$ cat config.mk
export PLATFORM = asap7
export DESIGN_NAME = edge_frame_ctrl
export DESIGN_NICKNAME = d
export VERILOG_FILES = /design/src/rtl/mem_config_pkg.sv /design/src/rtl/sobel_config_pkg.sv /design/src/rtl/edge_frame_ctrl.sv
export SDC_FILE = /design/constraint.sdc
export NUM_CORES = 1
export LEC_CHECK = 0
export BUFFER_PORTS_ARGS = -buffer_cell BUFx2_ASAP7_75t_R
export CAP_MARGIN = 5
export CORE_MARGIN = 2
export CORE_UTILIZATION = 48
export CORNER = BC
export DETAILED_ROUTE_END_ITERATION = 12
export PLACE_DENSITY = 0.95
export SKIP_CTS_REPAIR_TIMING = 1
export SLEW_MARGIN = 20
export SYNTH_ARGS = -nofsm -noshare
export SYNTH_HDL_FRONTEND = slang
export SYNTH_SLANG_ARGS = --single-unit
$ cat constraint.sdc
# times in ps, capacitances in fF
create_clock -name clk_i -period 260 [get_ports clk_i]
set_clock_uncertainty 15 [all_clocks]
set_input_delay 39 -clock clk_i [delete_from_list [all_inputs] [get_ports clk_i]]
set_output_delay 39 -clock clk_i [all_outputs]
set_load 2 [all_outputs]
$ cat src/rtl/mem_config_pkg.sv
// Purpose: Shared memory geometry for the edge-detection image buffers.
// Contents:
//   ADDR_WIDTH - pixel address width of the input image memory
//   DATA_WIDTH - pixel width of the input image memory
package mem_config_pkg;

  localparam int unsigned ADDR_WIDTH = 12;
  localparam int unsigned DATA_WIDTH = 8;

endpackage

$ cat src/rtl/sobel_config_pkg.sv
// Purpose: Frame controller configuration for the Sobel edge engine.
// Contents:
//   frame_state_e          - frame sequencing FSM states
//   DRAIN_CYCLES_DEF       - default post-finish drain length
//   TIMEOUT_CYCLES_DEF     - default run-phase watchdog limit
package sobel_config_pkg;

  typedef enum logic [2:0] {
    ST_IDLE  = 3'd0,
    ST_KICK  = 3'd1,
    ST_RUN   = 3'd2,
    ST_DRAIN = 3'd3,
    ST_DONE  = 3'd4
  } frame_state_e;

  localparam int unsigned DRAIN_CYCLES_DEF   = 4;
  localparam int unsigned TIMEOUT_CYCLES_DEF = 65535;

endpackage

$ cat src/rtl/edge_frame_ctrl.sv
// Purpose: Frame sequencer for the Sobel edge engine. The host loads the
//   input image while the controller is idle, then the controller kicks the
//   engine, waits for its finish flag, drains trailing writes and reports a
//   completed frame. The input image memory port is shared: host writes in
//   IDLE, engine reads in every other state.
// Configuration:
//   EDGE_CTRL_TIMEOUT_EN - when defined, a run-phase watchdog forces the
//   frame to complete after TIMEOUT_CYCLES and raises a sticky timeout_o.
// Ports:
//   clk_i, rst_ni         clock, synchronous active-low reset
//   host_valid_i/addr/data host pixel write request
//   host_ready_o          host write accepted this cycle
//   host_load_done_i      frame loaded, start processing
//   sob_start_o           one-cycle start pulse to the engine
//   sob_finish_i          engine finished flag
//   sob_rd_addr_i         engine input-pixel read address
//   imem_addr_o/we_o/wdata_o  input image memory port
//   busy_o                frame in progress
//   frame_done_o          one-cycle frame-complete pulse
//   frame_cnt_o           completed-frame count (wraps)
//   timeout_o             sticky watchdog error
module edge_frame_ctrl
  import mem_config_pkg::*;
  import sobel_config_pkg::*;
#(
  parameter int unsigned DRAIN_CYCLES   = DRAIN_CYCLES_DEF,
  parameter int unsigned TIMEOUT_CYCLES = TIMEOUT_CYCLES_DEF
) (
  input  logic                  clk_i,
  input  logic                  rst_ni,
  input  logic                  host_valid_i,
  input  logic [ADDR_WIDTH-1:0] host_addr_i,
  input  logic [DATA_WIDTH-1:0] host_data_i,
  output logic                  host_ready_o,
  input  logic                  host_load_done_i,
  output logic                  sob_start_o,
  input  logic                  sob_finish_i,
  input  logic [ADDR_WIDTH-1:0] sob_rd_addr_i,
  output logic [ADDR_WIDTH-1:0] imem_addr_o,
  output logic                  imem_we_o,
  output logic [DATA_WIDTH-1:0] imem_wdata_o,
  output logic                  busy_o,
  output logic                  frame_done_o,
  output logic [7:0]            frame_cnt_o,
  output logic                  timeout_o
);

  localparam int unsigned DRAIN_W = (DRAIN_CYCLES > 1) ? $clog2(DRAIN_CYCLES) : 1;

  frame_state_e       r_state;
  logic               r_sob_start;
  logic               r_frame_done;
  logic [7:0]         r_frame_cnt;
  logic [DRAIN_W-1:0] r_drain_cnt;
  logic               w_idle;

`ifdef EDGE_CTRL_TIMEOUT_EN
  localparam int unsigned WD_W = (TIMEOUT_CYCLES > 1) ? $clog2(TIMEOUT_CYCLES) : 1;
  logic [WD_W-1:0]    r_wd_cnt;
  logic               r_timeout;
`else
  // Watchdog is compiled out; the limit parameter is kept for a uniform
  // parameter list across both builds.
  logic               w_unused_timeout_cfg;
  assign w_unused_timeout_cfg = (TIMEOUT_CYCLES == 0);
`endif

  always_ff @(posedge clk_i) begin
    if (!rst_ni) begin
      r_state      <= ST_IDLE;
      r_sob_start  <= 1'b0;
      r_frame_done <= 1'b0;
      r_frame_cnt  <= 8'd0;
      r_drain_cnt  <= '0;
`ifdef EDGE_CTRL_TIMEOUT_EN
      r_wd_cnt     <= '0;
      r_timeout    <= 1'b0;
`endif
    end else begin
      // Both pulses are single-cycle; only the transition into KICK/DONE raises them.
      r_sob_start  <= 1'b0;
      r_frame_done <= 1'b0;
      case (r_state)
        ST_IDLE: begin
          if (host_load_done_i) begin
            r_state     <= ST_KICK;
            r_sob_start <= 1'b1;
`ifdef EDGE_CTRL_TIMEOUT_EN
            r_timeout   <= 1'b0;
`endif
          end
        end
        ST_KICK: begin
          r_state <= ST_RUN;
`ifdef EDGE_CTRL_TIMEOUT_EN
          r_wd_cnt <= '0;
`endif
        end
        ST_RUN: begin
          if (sob_finish_i) begin
            r_state     <= ST_DRAIN;
            r_drain_cnt <= '0;
          end
`ifdef EDGE_CTRL_TIMEOUT_EN
          else if (r_wd_cnt == WD_W'(TIMEOUT_CYCLES - 1)) begin
            // Forced completion still counts as a frame so the host sees an end.
            r_state      <= ST_DONE;
            r_frame_done <= 1'b1;
            r_frame_cnt  <= r_frame_cnt + 8'd1;
            r_timeout    <= 1'b1;
          end else begin
            r_wd_cnt <= r_wd_cnt + 1'b1;
          end
`endif
        end
        ST_DRAIN: begin
          // Drain window lets the engine flush its trailing border-pixel writes.
          if (r_drain_cnt == DRAIN_W'(DRAIN_CYCLES - 1)) begin
            r_state      <= ST_DONE;
            r_frame_done <= 1'b1;
            r_frame_cnt  <= r_frame_cnt + 8'd1;
          end else begin
            r_drain_cnt <= r_drain_cnt + 1'b1;
          end
        end
        ST_DONE: begin
          r_state <= ST_IDLE;
        end
        default: begin
          r_state <= ST_IDLE;
        end
      endcase
    end
  end

  assign w_idle = (r_state == ST_IDLE);

  // Memory port mux: host owns the port only while idle; the engine address
  // passes straight through otherwise so no read latency is added.
  assign host_ready_o = w_idle;
  assign imem_we_o    = w_idle & host_valid_i;
  assign imem_addr_o  = w_idle ? host_addr_i : sob_rd_addr_i;
  assign imem_wdata_o = w_idle ? host_data_i : '0;

  assign busy_o       = ~w_idle;
  assign sob_start_o  = r_sob_start;
  assign frame_done_o = r_frame_done;
  assign frame_cnt_o  = r_frame_cnt;

`ifdef EDGE_CTRL_TIMEOUT_EN
  assign timeout_o = r_timeout;
`else
  assign timeout_o = 1'b0;
`endif

endmodule
-- Word level (Yosys, flattened, before mapping)
Cells that the tools add are included.
Widths: inputs -> output; s select.
- $add $sub $neg: 2
- equality and inequality tests: 8
- mux-type cells: 11
- bitwise operators: 2
- reductions and logical operators: 7
- operator list (operator ; count):
    $mux 12 ; 1
    $pmux 3 s4 ; 1
    $mux 3 ; 3
    $add 8x1->8 const B ; 1
    $mux 8 ; 1
    $ne 2x2->1 const B ; 4
    $eq 3x2->1 const B ; 2
    $reduce_and 2->1 ; 3
    $reduce_and 3->1 ; 2
    $mux 2 ; 2
    $pmux 2 s2 ; 1
    $eq 3x1->1 const B ; 1
    $logic_not 3->1 ; 1
    $add 2x1->2 const B ; 1
    $eq 2x2->1 const B ; 1
    $mux 1 ; 2
    $reduce_bool 2->1 ; 1
    $and 1x1->1 ; 1
    $not 1->1 ; 1
- register bits: 15
- bits of input ports: 37
- output and inout port bits: 34
- logic and storage cells: 35

-- Longest topological paths before layout
Gate-level depths: netlist of the first run.
- depth in word-level cells: 3
- mapped depth: 6
- gate-level depth less buffers: 4

-- Least setup slack after synthesis of the first run
No wires, ideal clock.
- path kind: reg-to-output
- start point: reg r_state[0]
- end point: out imem_addr_o[10]
- arrival: 144.9 ps
- required time: 206.0 ps
- setup slack: 61.1 ps
- cell stages (with the launch flop): 6
- path buffers: 2
- cells stage by stage: DFFHQNx1 BUFx2 AND3x1 INVx1 BUFx3 AO21x1
- longest elaborated chain between the ends: 2
- RTL lines (what ; RTL line ; source):
    from (decl) ; edge_frame_ctrl.sv:50 ; frame_state_e r_state;
    from (signal assigned) ; edge_frame_ctrl.sv:70 ; r_state <= ST_IDLE;
    from (signal assigned) ; edge_frame_ctrl.sv:86 ; r_state <= ST_KICK;
    from (signal assigned) ; edge_frame_ctrl.sv:94 ; r_state <= ST_RUN;
    $logic_not 3->1 ; edge_frame_ctrl.sv:136 ; assign w_idle = (r_state == ST_IDLE);
    $mux 12 ; edge_frame_ctrl.sv:142 ; assign imem_addr_o = w_idle ? host_addr_i : sob_rd_addr_i;
    to (decl) ; edge_frame_ctrl.sv:39 ; output logic [ADDR_WIDTH-1:0] imem_addr_o,
No other way between the ends.

-- Worst setup path in the final report of the first run
- start point: reg r_state[2]
- end point: out imem_addr_o[11]
The elaborated chain is that of the path after synthesis.

==> results of run 1 <==
==> layout by cell type (no fill, tap or decap) <==
| cell | netlist | layout |
|---|---|---|
| DFFHQNx1 | 15 | 15 |
| AO31x2 | 3 | 3 |
| AND5x1 | 2 | 2 |
| OR5x1 | 2 | 2 |
| OR4x1 | 4 | 4 |
| AO21x2 | 1 | 1 |
| INVx1 | 17 | 17 |
| BUFx3 | 3 | 3 |
| OA21x2 | 3 | 3 |
| BUFx2 | 5 | 73 |
| AND3x2 | 1 | 1 |
| OR4x2 | 1 | 1 |
| AND4x1 | 4 | 4 |
| TIELOx1 | 1 | 1 |
| AOI21x1 | 3 | 3 |
| NOR2x1 | 4 | 4 |
| AO21x1 | 16 | 16 |
| OR3x1 | 6 | 6 |
| AND3x1 | 6 | 6 |
| AND2x2 | 24 | 24 |
| OA211x2 | 2 | 2 |
| NAND2x1 | 3 | 3 |
| NOR3x1 | 1 | 1 |
==> layout make-up <==
class / instances / area [µm²] / share of cell area
clock buffer: 4 / 0.292 / 0.0143
inverter: 17 / 0.744 / 0.0365
multi-input combinational: 86 / 8.51 / 0.418
sequential: 15 / 4.37 / 0.215
tap: 38 / 1.11 / 0.0544
tie: 1 / 0.0437 / 0.00215
timing repair buffer: 72 / 5.29 / 0.260
==> worst max-delay path by stage <==
stage / from / end
after floorplan: r_state[0]$_SDFFE_PN0P_ / imem_addr_o[10]
after global placement: r_state[2]$_SDFFE_PN0P_ / imem_addr_o[10]
after detailed placement: r_state[2]$_SDFFE_PN0P_ / imem_addr_o[10]
after CTS: r_state[2]$_SDFFE_PN0P_ / imem_addr_o[9]
after global routing: r_state[2]$_SDFFE_PN0P_ / imem_addr_o[10]
final: r_state[2]$_SDFFE_PN0P_ / imem_addr_o[11]
==> worst register-to-register path, stage by stage, from the launching register on <==
cell and delay (ps):
DFFHQNx1 40, BUFx3 22, INVx1 16, AND4x1 43, AND5x1 35, AO21x2 13
==> kinds of logic after synthesis <==
kind of cell / count (synthesis) / share of synthesized area
AOI/OAI and AO/OA: 28 / 0.212
buffers and inverters: 27 / 0.114
DFF: 15 / 0.300
other: 1 / 0.00300
and+or+nand+nor: 58 / 0.372
==> state kept, by name, indices dropped and copies added, names as in the netlist <==
register and count:
frame_cnt_o 8, r_state 3, r_drain_cnt 2, frame_done_o 1
sob_start_o 1
==> power by group through the flow <==
stage	registers, mW	logic, mW	clock network, mW
after global routing	0.0909	0.100	0.0513
after CTS	0.0909	0.0963	0.0487
after global placement	0.0942	0.0953	0
after detailed placement	0.0942	0.0963	0
after floorplan	0.0932	0.0621	0
final	0.0909	0.0957	0.0484
==> metal layers <==
metal  wire length [µm]  vias up  share of wire
M1                    -      566              -
M2                  188      699           0.43
M3                  146      108           0.33
M4                   93       10           0.21
M5                   11        0          0.025
M6                    0        0              0
M7                    0        -              0
==> synthesized netlist by cell type, types with 4 or more instances <==
| master | count | area, µm² |
|---|---|---|
| AO21x1 | 16 | 1.40 |
| AND3x1 | 6 | 0.525 |
| BUFx2 | 5 | 0.365 |
| AND2x2 | 24 | 2.10 |
| OR3x1 | 6 | 0.525 |
| OR4x1 | 4 | 0.408 |
| DFFHQNx1 | 15 | 4.37 |
| AND4x1 | 4 | 0.408 |
| NOR2x1 | 4 | 0.350 |
| INVx1 | 17 | 0.744 |
==> through the flow <==
step / area (µm²) / hold slack, ps / std cells
after floorplan: 14.6 / 23.5 / 129
after global placement: 20.1 / 26.4 / 229
after detailed placement: 20.1 / 28.3 / 229
after CTS: 20.4 / 1.56 / 233
after global routing: 20.4 / 0.538 / 233
final: 20.4 / 1.23 / 233
==> impl_metrics.env, run 1 <==
export IMPL_area_delta_synth_final_pct=39.6
export IMPL_cp_max_fo=23
export IMPL_synth_avg_cell_area_um2=0.113
export IMPL_clk_insertion_delay_late_ps=31
export IMPL_track_usage=0.0555
export IMPL_grt_setup_unrepaired="no"
export IMPL_cp_top_family="flip-flops"
export IMPL_finalSetupViolCount=0
export IMPL_p_int_mw=0.162
export IMPL_fillers=150
export IMPL_path_clk_slew_ps=19
export IMPL_diodes=0
export IMPL_hold_violations=0
export IMPL_cp_end_kind="primary output"
export IMPL_wl_per_cell_um=1.88
export IMPL_yosys_cell_types_count=24
export IMPL_rr_worst_depth=5
export IMPL_post_place_ws_ps=63.2
export IMPL_cp_start_kind="flip-flop"
export IMPL_critPathBufInv=2
export IMPL_worstSetupPathType="reg -> out"
export IMPL_clockRootBuffer="BUFx2"
export IMPL_grt_use_m3=0.0775
export IMPL_swShare=0.311
export IMPL_numPortBuffers=69
export IMPL_whs_path_depth=2
export IMPL_fp_row_count=19
export IMPL_min_from="host_load_done_i"
export IMPL_power_density_nw_per_um2=11500
export IMPL_cpMaxStageDelayCell="DFFHQNx1"
export IMPL_die_h_um=9.51
export IMPL_pwr_share_seq=0.387
export IMPL_nets=233
export IMPL_boundaryPins=71
export IMPL_synthCells=129
export IMPL_power_switching_mw=0.0731
export IMPL_worst_slack_ps=25.0
export IMPL_r2r_slack_ps=69
export IMPL_max_slew_worst_pin_slew_ps=60.5
export IMPL_post_route_util=0.728
export IMPL_cts_made_buffers=3
export IMPL_syn_nets=166
export IMPL_drv_cap=0
export IMPL_grtUsagem4=0.0389
export IMPL_first_global_vias=1270
export IMPL_syn_area_um2=14.6
export IMPL_finalWirelength_um=439
export IMPL_cts_max_path_buffers=2
export IMPL_slew_headroom=0.811
export IMPL_fp_dieW_um=9.51
export IMPL_via_count=1383
export IMPL_initial_utilization=0.522
export IMPL_gp_congestion=0.503
export IMPL_htreeDepth=1
export IMPL_whs_endpoint="sob_start_o$_SDFF_PN0_"
export IMPL_synth_seq_area_share=0.300
export IMPL_ys_warn_count=1
export IMPL_arrival_ps=181
export IMPL_grt_use_m2=0.148
export IMPL_clockPowerShare=0.206
export IMPL_fin_crit_sh=0.904
export IMPL_drtIter0Drc=51
export IMPL_ys_ff_latch=15
export IMPL_core_area_um2=28.0
export IMPL_regToRegStartpoint="r_state[0]$_SDFFE_PN0P_"
export IMPL_dp_hpwl_um=370
export IMPL_cts_tree="built"
export IMPL_reg2reg_to="frame_cnt_o[4]$_SDFFE_PN0P_"
export IMPL_grt_overflow_total=0
export IMPL_path_cells="AND3x1 > BUFx3 > AND2x2 > AO21x1 > BUFx2"
export IMPL_finalMaxSlewViolations=0
export IMPL_hold_path_class="in -> reg"
export IMPL_critPathMaxStageDelay_ps=51
export IMPL_tns_ps=0
export IMPL_drc=0
export IMPL_p_leak_nw=12.5
export IMPL_floorplan_die_area_um2=90.5
export IMPL_viasPerCell=5.94
export IMPL_top_usage_layer="M2"
export IMPL_crit_required_ps=206
export IMPL_ant_nets=0
export IMPL_ys_async_sr_fraction=0
export IMPL_power_frac_comb=0.407
export IMPL_status="completed"
export IMPL_grt_pass1_wl_um=653
export IMPL_layout_drive_gt1_share=0.569
export IMPL_synthFlopType="DFFHQNx1"
export IMPL_period_needed_ps=235
export IMPL_fmax_mhz=4260
export IMPL_grt_max_degree=24
export IMPL_cts_sinks=15
export IMPL_cp_depth=5
export IMPL_ir_drop_mv=5.88
export IMPL_firstDrtPassIters=3
export IMPL_power_total_mw=0.235
Note: power is estimated with default switching activity, not from simulation.
==> run 2: changes to the inputs <==
--- a/config.mk
+++ b/config.mk
@@ -5,8 +5,10 @@
 export SDC_FILE = /design/constraint.sdc
 export NUM_CORES = 1
 export LEC_CHECK = 0
+export ABC_AREA = 0
 export BUFFER_PORTS_ARGS = -buffer_cell BUFx2_ASAP7_75t_R
 export CAP_MARGIN = 5
+export CORE_ASPECT_RATIO = 1.75
 export CORE_MARGIN = 2
 export CORE_UTILIZATION = 48
 export CORNER = BC
==> run 2 against run 1 <==
Compared with the run above: fmax decreased by 0.55%; first-iteration DRC count decreased by 29%; combinational power about the same; largest cell class unchanged; largest power group unchanged.
==> impl_metrics.env, run 2 (same netlist as run 1, synthesis figures left out) <==
export IMPL_status="completed"
export IMPL_core_area_um2=28.8
export IMPL_grt_overflow_total=0
export IMPL_fin_cells=247
export IMPL_clockPowerShare=0.209
export IMPL_cts_max_path_buffers=2
export IMPL_grt_max_degree=24
export IMPL_path_clk_slew_ps=20
export IMPL_cpMaxStageDelayCell="DFFHQNx1"
export IMPL_via_count=1398
export IMPL_swShare=0.313
export IMPL_p_int_mw=0.162
export IMPL_rr_worst_depth=5
export IMPL_r2r_slack_ps=68
export IMPL_fp_row_count=26
export IMPL_clk_insertion_delay_late_ps=32
export IMPL_hold_violations=0
export IMPL_finalSetupViolCount=0
export IMPL_cts_tree="built"
export IMPL_critPathBufInv=2
export IMPL_grt_pass1_wl_um=686
export IMPL_drtIter0Drc=36
export IMPL_ant_nets=0
export IMPL_wl_m3_um=185
export IMPL_track_usage=0.0577
export IMPL_cp_top_family="flip-flops"
export IMPL_worstSetupPathType="reg -> out"
export IMPL_nets=233
export IMPL_first_global_vias=1357
export IMPL_fmax_mhz=4230
export IMPL_numPortBuffers=69
export IMPL_p_leak_nw=12.5
export IMPL_cts_sinks=15
export IMPL_ir_drop_mv=3.90
export IMPL_slew_headroom=0.805
export IMPL_arrival_ps=182
export IMPL_htreeDepth=1
export IMPL_firstDrtPassIters=4
export IMPL_critPathLaunch="r_state[2]$_SDFFE_PN0P_"
export IMPL_largest_register_ffs=8
export IMPL_crit_required_ps=206
export IMPL_power_switching_mw=0.0737
export IMPL_post_route_util=0.721
export IMPL_layout_common_cells="BUFx2, AND2x2, INVx1"
export IMPL_fin_crit_sh=0.909
export IMPL_cp_depth=5
export IMPL_final_common_cell="BUFx2"
export IMPL_viasPerCell=5.66
export IMPL_cp_start_kind="flip-flop"
export IMPL_cp_max_fo=23
export IMPL_boundaryPins=71
export IMPL_die_h_um=11.3
export IMPL_power_frac_comb=0.405
export IMPL_power_density_nw_per_um2=11300
export IMPL_cts_made_buffers=3
export IMPL_critPathMaxStageDelay_ps=51
export IMPL_layout_drive_gt1_share=0.569
export IMPL_reg2reg_to="frame_cnt_o[4]$_SDFFE_PN0P_"
export IMPL_finalWirelength_um=449
export IMPL_wl_m2_um=165
export IMPL_tns_ps=0
export IMPL_power_total_mw=0.236
export IMPL_drc=0
export IMPL_period_needed_ps=236
export IMPL_fp_dieW_um=8.17
export IMPL_hold_path_class="in -> reg"
export IMPL_diodes=0
export IMPL_pwr_share_seq=0.386
export IMPL_path_cells="AND3x1 > BUFx3 > AND2x2 > AO21x1 > BUFx2"
export IMPL_clockRootBuffer="BUFx2"
export IMPL_dp_hpwl_um=393
export IMPL_cp_end_kind="primary output"
export IMPL_wl_m4_um=74
export IMPL_endpoint="imem_addr_o[8]"
export IMPL_dp_cells=243
export IMPL_floorplan_die_area_um2=92.2
export IMPL_gp_congestion=0.527
export IMPL_finalMaxSlewViolations=0
export IMPL_drv_cap=0
export IMPL_wl_per_cell_um=1.82
export IMPL_max_slew_worst_pin_slew_ps=62.4
export IMPL_area_delta_synth_final_pct=42.4
export IMPL_initial_utilization=0.507
export IMPL_grt_setup_unrepaired="no"
export IMPL_fillers=150
export IMPL_regToRegStartpoint="r_state[0]$_SDFFE_PN0P_"
[run 2: cell counts in the layout (fill, tap and decap cells not counted)]
No cell type changed its count.
[run 2: worst min path at each step]
stage | from | end | slack [ps] | depth (start not counted)
2_1_floorplan | host_load_done_i | sob_start_o$_SDFF_PN0_ | 23 | 1
3_3_place_gp | frame_cnt_o[6]$_SDFFE_PN0P_ | frame_cnt_o[6]$_SDFFE_PN0P_ | 27 | 1
3_5_place_dp | frame_cnt_o[6]$_SDFFE_PN0P_ | frame_cnt_o[6]$_SDFFE_PN0P_ | 27 | 1
4_1_cts | host_load_done_i | sob_start_o$_SDFF_PN0_ | 1 | 2
5_1_grt | host_load_done_i | sob_start_o$_SDFF_PN0_ | 0.9 | 2
6_report | host_load_done_i | sob_start_o$_SDFF_PN0_ | 0.8 | 2
[run 2: cell type report]
cell class / count / area, µm² / share of cell area
tie: 1 / 0.0437 / 0.00211
multi-input combinational: 86 / 8.51 / 0.410
clock buffer: 4 / 0.292 / 0.0140
timing repair buffer: 72 / 5.29 / 0.255
tap: 52 / 1.52 / 0.0730
sequential: 15 / 4.37 / 0.211
inverter: 17 / 0.744 / 0.0358
[run 2: through the flow]
stage | cell area (µm²) | hold WS [ps] | setup slack [ps]
after detailed placement | 20.5 | 27.1 | 61.0
after floorplan | 14.6 | 23.5 | 61.1
after CTS | 20.8 | 1.37 | 23.8
final | 20.8 | 0.825 | 23.7
after global routing | 20.8 | 0.926 | 16.8
after global placement | 20.5 | 26.6 | 65.9
[run 2: layer usage]
metal  GRT usage  vias to the layer above  part of all wire
M1             -                      566                 -
M2         0.115                      702              0.37
M6             0                        0                 0
M3         0.105                      108              0.41
M5        0.0242                        0             0.053
M4        0.0394                       22              0.16
M7             0                        -                 0
[run 2: power by group through the flow]
stage	registers, mW	clock network [mW]	logic (mW)
after floorplan	0.0932	0	0.0621
after global placement	0.0942	0	0.0952
after detailed placement	0.0943	0	0.0966
after CTS	0.0909	0.0487	0.0967
after global routing	0.0909	0.0512	0.100
final	0.0909	0.0491	0.0955
==> run 3: changes to the inputs <==
--- a/config.mk
+++ b/config.mk
@@ -10,8 +10,9 @@
 export CAP_MARGIN = 5
 export CORE_ASPECT_RATIO = 1.75
 export CORE_MARGIN = 2
-export CORE_UTILIZATION = 48
+export CORE_UTILIZATION = 49
 export CORNER = BC
+export CTS_BUF_LIST = BUFx8_ASAP7_75t_R
 export DETAILED_ROUTE_END_ITERATION = 12
 export PLACE_DENSITY = 0.95
 export SKIP_CTS_REPAIR_TIMING = 1
==> run 3 against run 2 <==
Compared with the run above: via count increased by 1.0%; sequential power increased by 1%; fmax increased by 1.3%; worst setup slack improved by 3.0 ps; combinational power increased by 0.6%; cell area increased by 1.4%; critical endpoint is now imem_addr_o[0].
==> impl_metrics.env, run 3 (same netlist as run 1, synthesis figures left out) <==
export IMPL_status="completed"
export IMPL_post_place_ws_ps=62.2
export IMPL_viasPerCell=5.72
export IMPL_dp_hpwl_um=405
export IMPL_period_needed_ps=233
export IMPL_slew_headroom=0.815
export IMPL_clockRootBuffer="BUFx8"
export IMPL_grtUsagem4=0.0421
export IMPL_nets=233
export IMPL_r2r_slack_ps=66
export IMPL_diodes=0
export IMPL_area_delta_synth_final_pct=44.4
export IMPL_regToRegStartpoint="r_drain_cnt[0]$_SDFFE_PN0P_"
export IMPL_ant_nets=0
export IMPL_fp_row_count=26
export IMPL_grt_pass1_wl_um=701
export IMPL_drv_cap=0
export IMPL_initial_utilization=0.513
export IMPL_max_slew_worst_pin_slew_ps=59.1
export IMPL_grt_max_degree=24
export IMPL_p_int_mw=0.196
export IMPL_cp_end_kind="primary output"
export IMPL_finalSetupViolCount=0
export IMPL_fmax_mhz=4290
export IMPL_swShare=0.281
export IMPL_whs_endpoint="sob_start_o$_SDFF_PN0_"
export IMPL_cts_tree="built"
export IMPL_arrival_ps=179
export IMPL_reg2reg_to="frame_cnt_o[7]$_SDFFE_PN0P_"
export IMPL_worstSetupPathType="reg -> out"
export IMPL_min_from="host_load_done_i"
export IMPL_track_usage=0.0599
export IMPL_finalWirelength_um=466
export IMPL_cts_sinks=15
export IMPL_via_count=1412
export IMPL_final_area_um2=21.1
export IMPL_power_frac_comb=0.353
export IMPL_drc=0
export IMPL_path_clk_slew_ps=10
export IMPL_core_area_um2=28.4
export IMPL_grt_use_m2=0.107
export IMPL_pwr_share_seq=0.337
export IMPL_grt_overflow_total=0
export IMPL_fp_dieW_um=8.13
export IMPL_power_total_mw=0.272
export IMPL_power_switching_mw=0.0765
export IMPL_clockPowerShare=0.310
export IMPL_wl_per_cell_um=1.89
export IMPL_cp_max_fo=23
export IMPL_numPortBuffers=69
export IMPL_first_global_vias=1303
export IMPL_drtIter0Drc=48
export IMPL_grt_setup_unrepaired="no"
export IMPL_finalMaxSlewViolations=0
export IMPL_worst_slack_ps=26.7
export IMPL_largest_register_ffs=8
export IMPL_die_h_um=11.2
export IMPL_tns_ps=0
export IMPL_cts_made_buffers=3
export IMPL_layout_common_cells="BUFx2, AND2x2, INVx1"
export IMPL_layout_drive_gt1_share=0.569
export IMPL_floorplan_die_area_um2=91.2
export IMPL_rr_worst_depth=4
export IMPL_gp_congestion=0.544
export IMPL_hold_violations=0
export IMPL_top_usage_layer="M3"
export IMPL_cts_max_path_buffers=2
export IMPL_final_common_cell="BUFx2"
export IMPL_firstDrtPassIters=4
export IMPL_dpl_cell_area_um2=20.5
export IMPL_whs_path_depth=2
export IMPL_power_density_nw_per_um2=12900
export IMPL_hold_path_class="in -> reg"
export IMPL_fin_crit_sh=0.897
export IMPL_clk_insertion_delay_late_ps=33
export IMPL_boundaryPins=71
export IMPL_cp_start_kind="flip-flop"
export IMPL_p_leak_nw=12.8
export IMPL_grt_use_m3=0.121
export IMPL_ir_drop_mv=4.03
export IMPL_crit_required_ps=206
export IMPL_whs_ps=1.97
export IMPL_htreeDepth=1
run 3: critical path: stages (launching register included):
cell and delay, ps:
DFFHQNx1 48, AND3x1 23, BUFx3 27, AND2x2 20
AO21x1 11, BUFx2 15
run 3: power groups by stage:
stage                     Sequential [mW]  Clock [mW]  Combinational [mW]
after floorplan                    0.0932           0              0.0621
after global placement             0.0942           0              0.0955
after detailed placement           0.0943           0              0.0972
after CTS                          0.0918      0.0844              0.0973
after global routing               0.0918      0.0869               0.100
final                              0.0918      0.0843              0.0961
run 3: cell type report:
type | count | area [µm²]
Timing Repair Buffer | 72 | 5.29
Tap cell | 52 | 1.52
Inverter | 17 | 0.744
Clock buffer | 3 | 0.525
Multi-Input combinational cell | 86 | 8.51
Tie cell | 1 | 0.0437
Sequential cell | 15 | 4.37
Clock inverter | 1 | 0.0583
Fill cell | 167 | 7.36
run 3: worst max path at each step:
stage	from	end
after global placement	r_state[2]$_SDFFE_PN0P_	imem_addr_o[9]
final	r_state[2]$_SDFFE_PN0P_	imem_addr_o[0]
after CTS	r_state[2]$_SDFFE_PN0P_	imem_addr_o[4]
after floorplan	r_state[0]$_SDFFE_PN0P_	imem_addr_o[10]
after global routing	r_state[2]$_SDFFE_PN0P_	imem_addr_o[4]
after detailed placement	r_state[2]$_SDFFE_PN0P_	imem_addr_o[4]
run 3: per-stage QoR:
stage               instances   util
global placement          243  0.721
CTS                       247  0.741
floorplan                 129      -
finish                    247  0.741
global route              247  0.741
detailed placement        243  0.721
run 3: routing by layer:
| layer | wire length, µm | vias to the layer above |
|---|---|---|
| M2 | 160 | 705 |
| M4 | 67 | 29 |
| M7 | 0 | - |
| M3 | 216 | 112 |
| M5 | 22 | 0 |
| M1 | - | 566 |
| M6 | 0 | 0 |
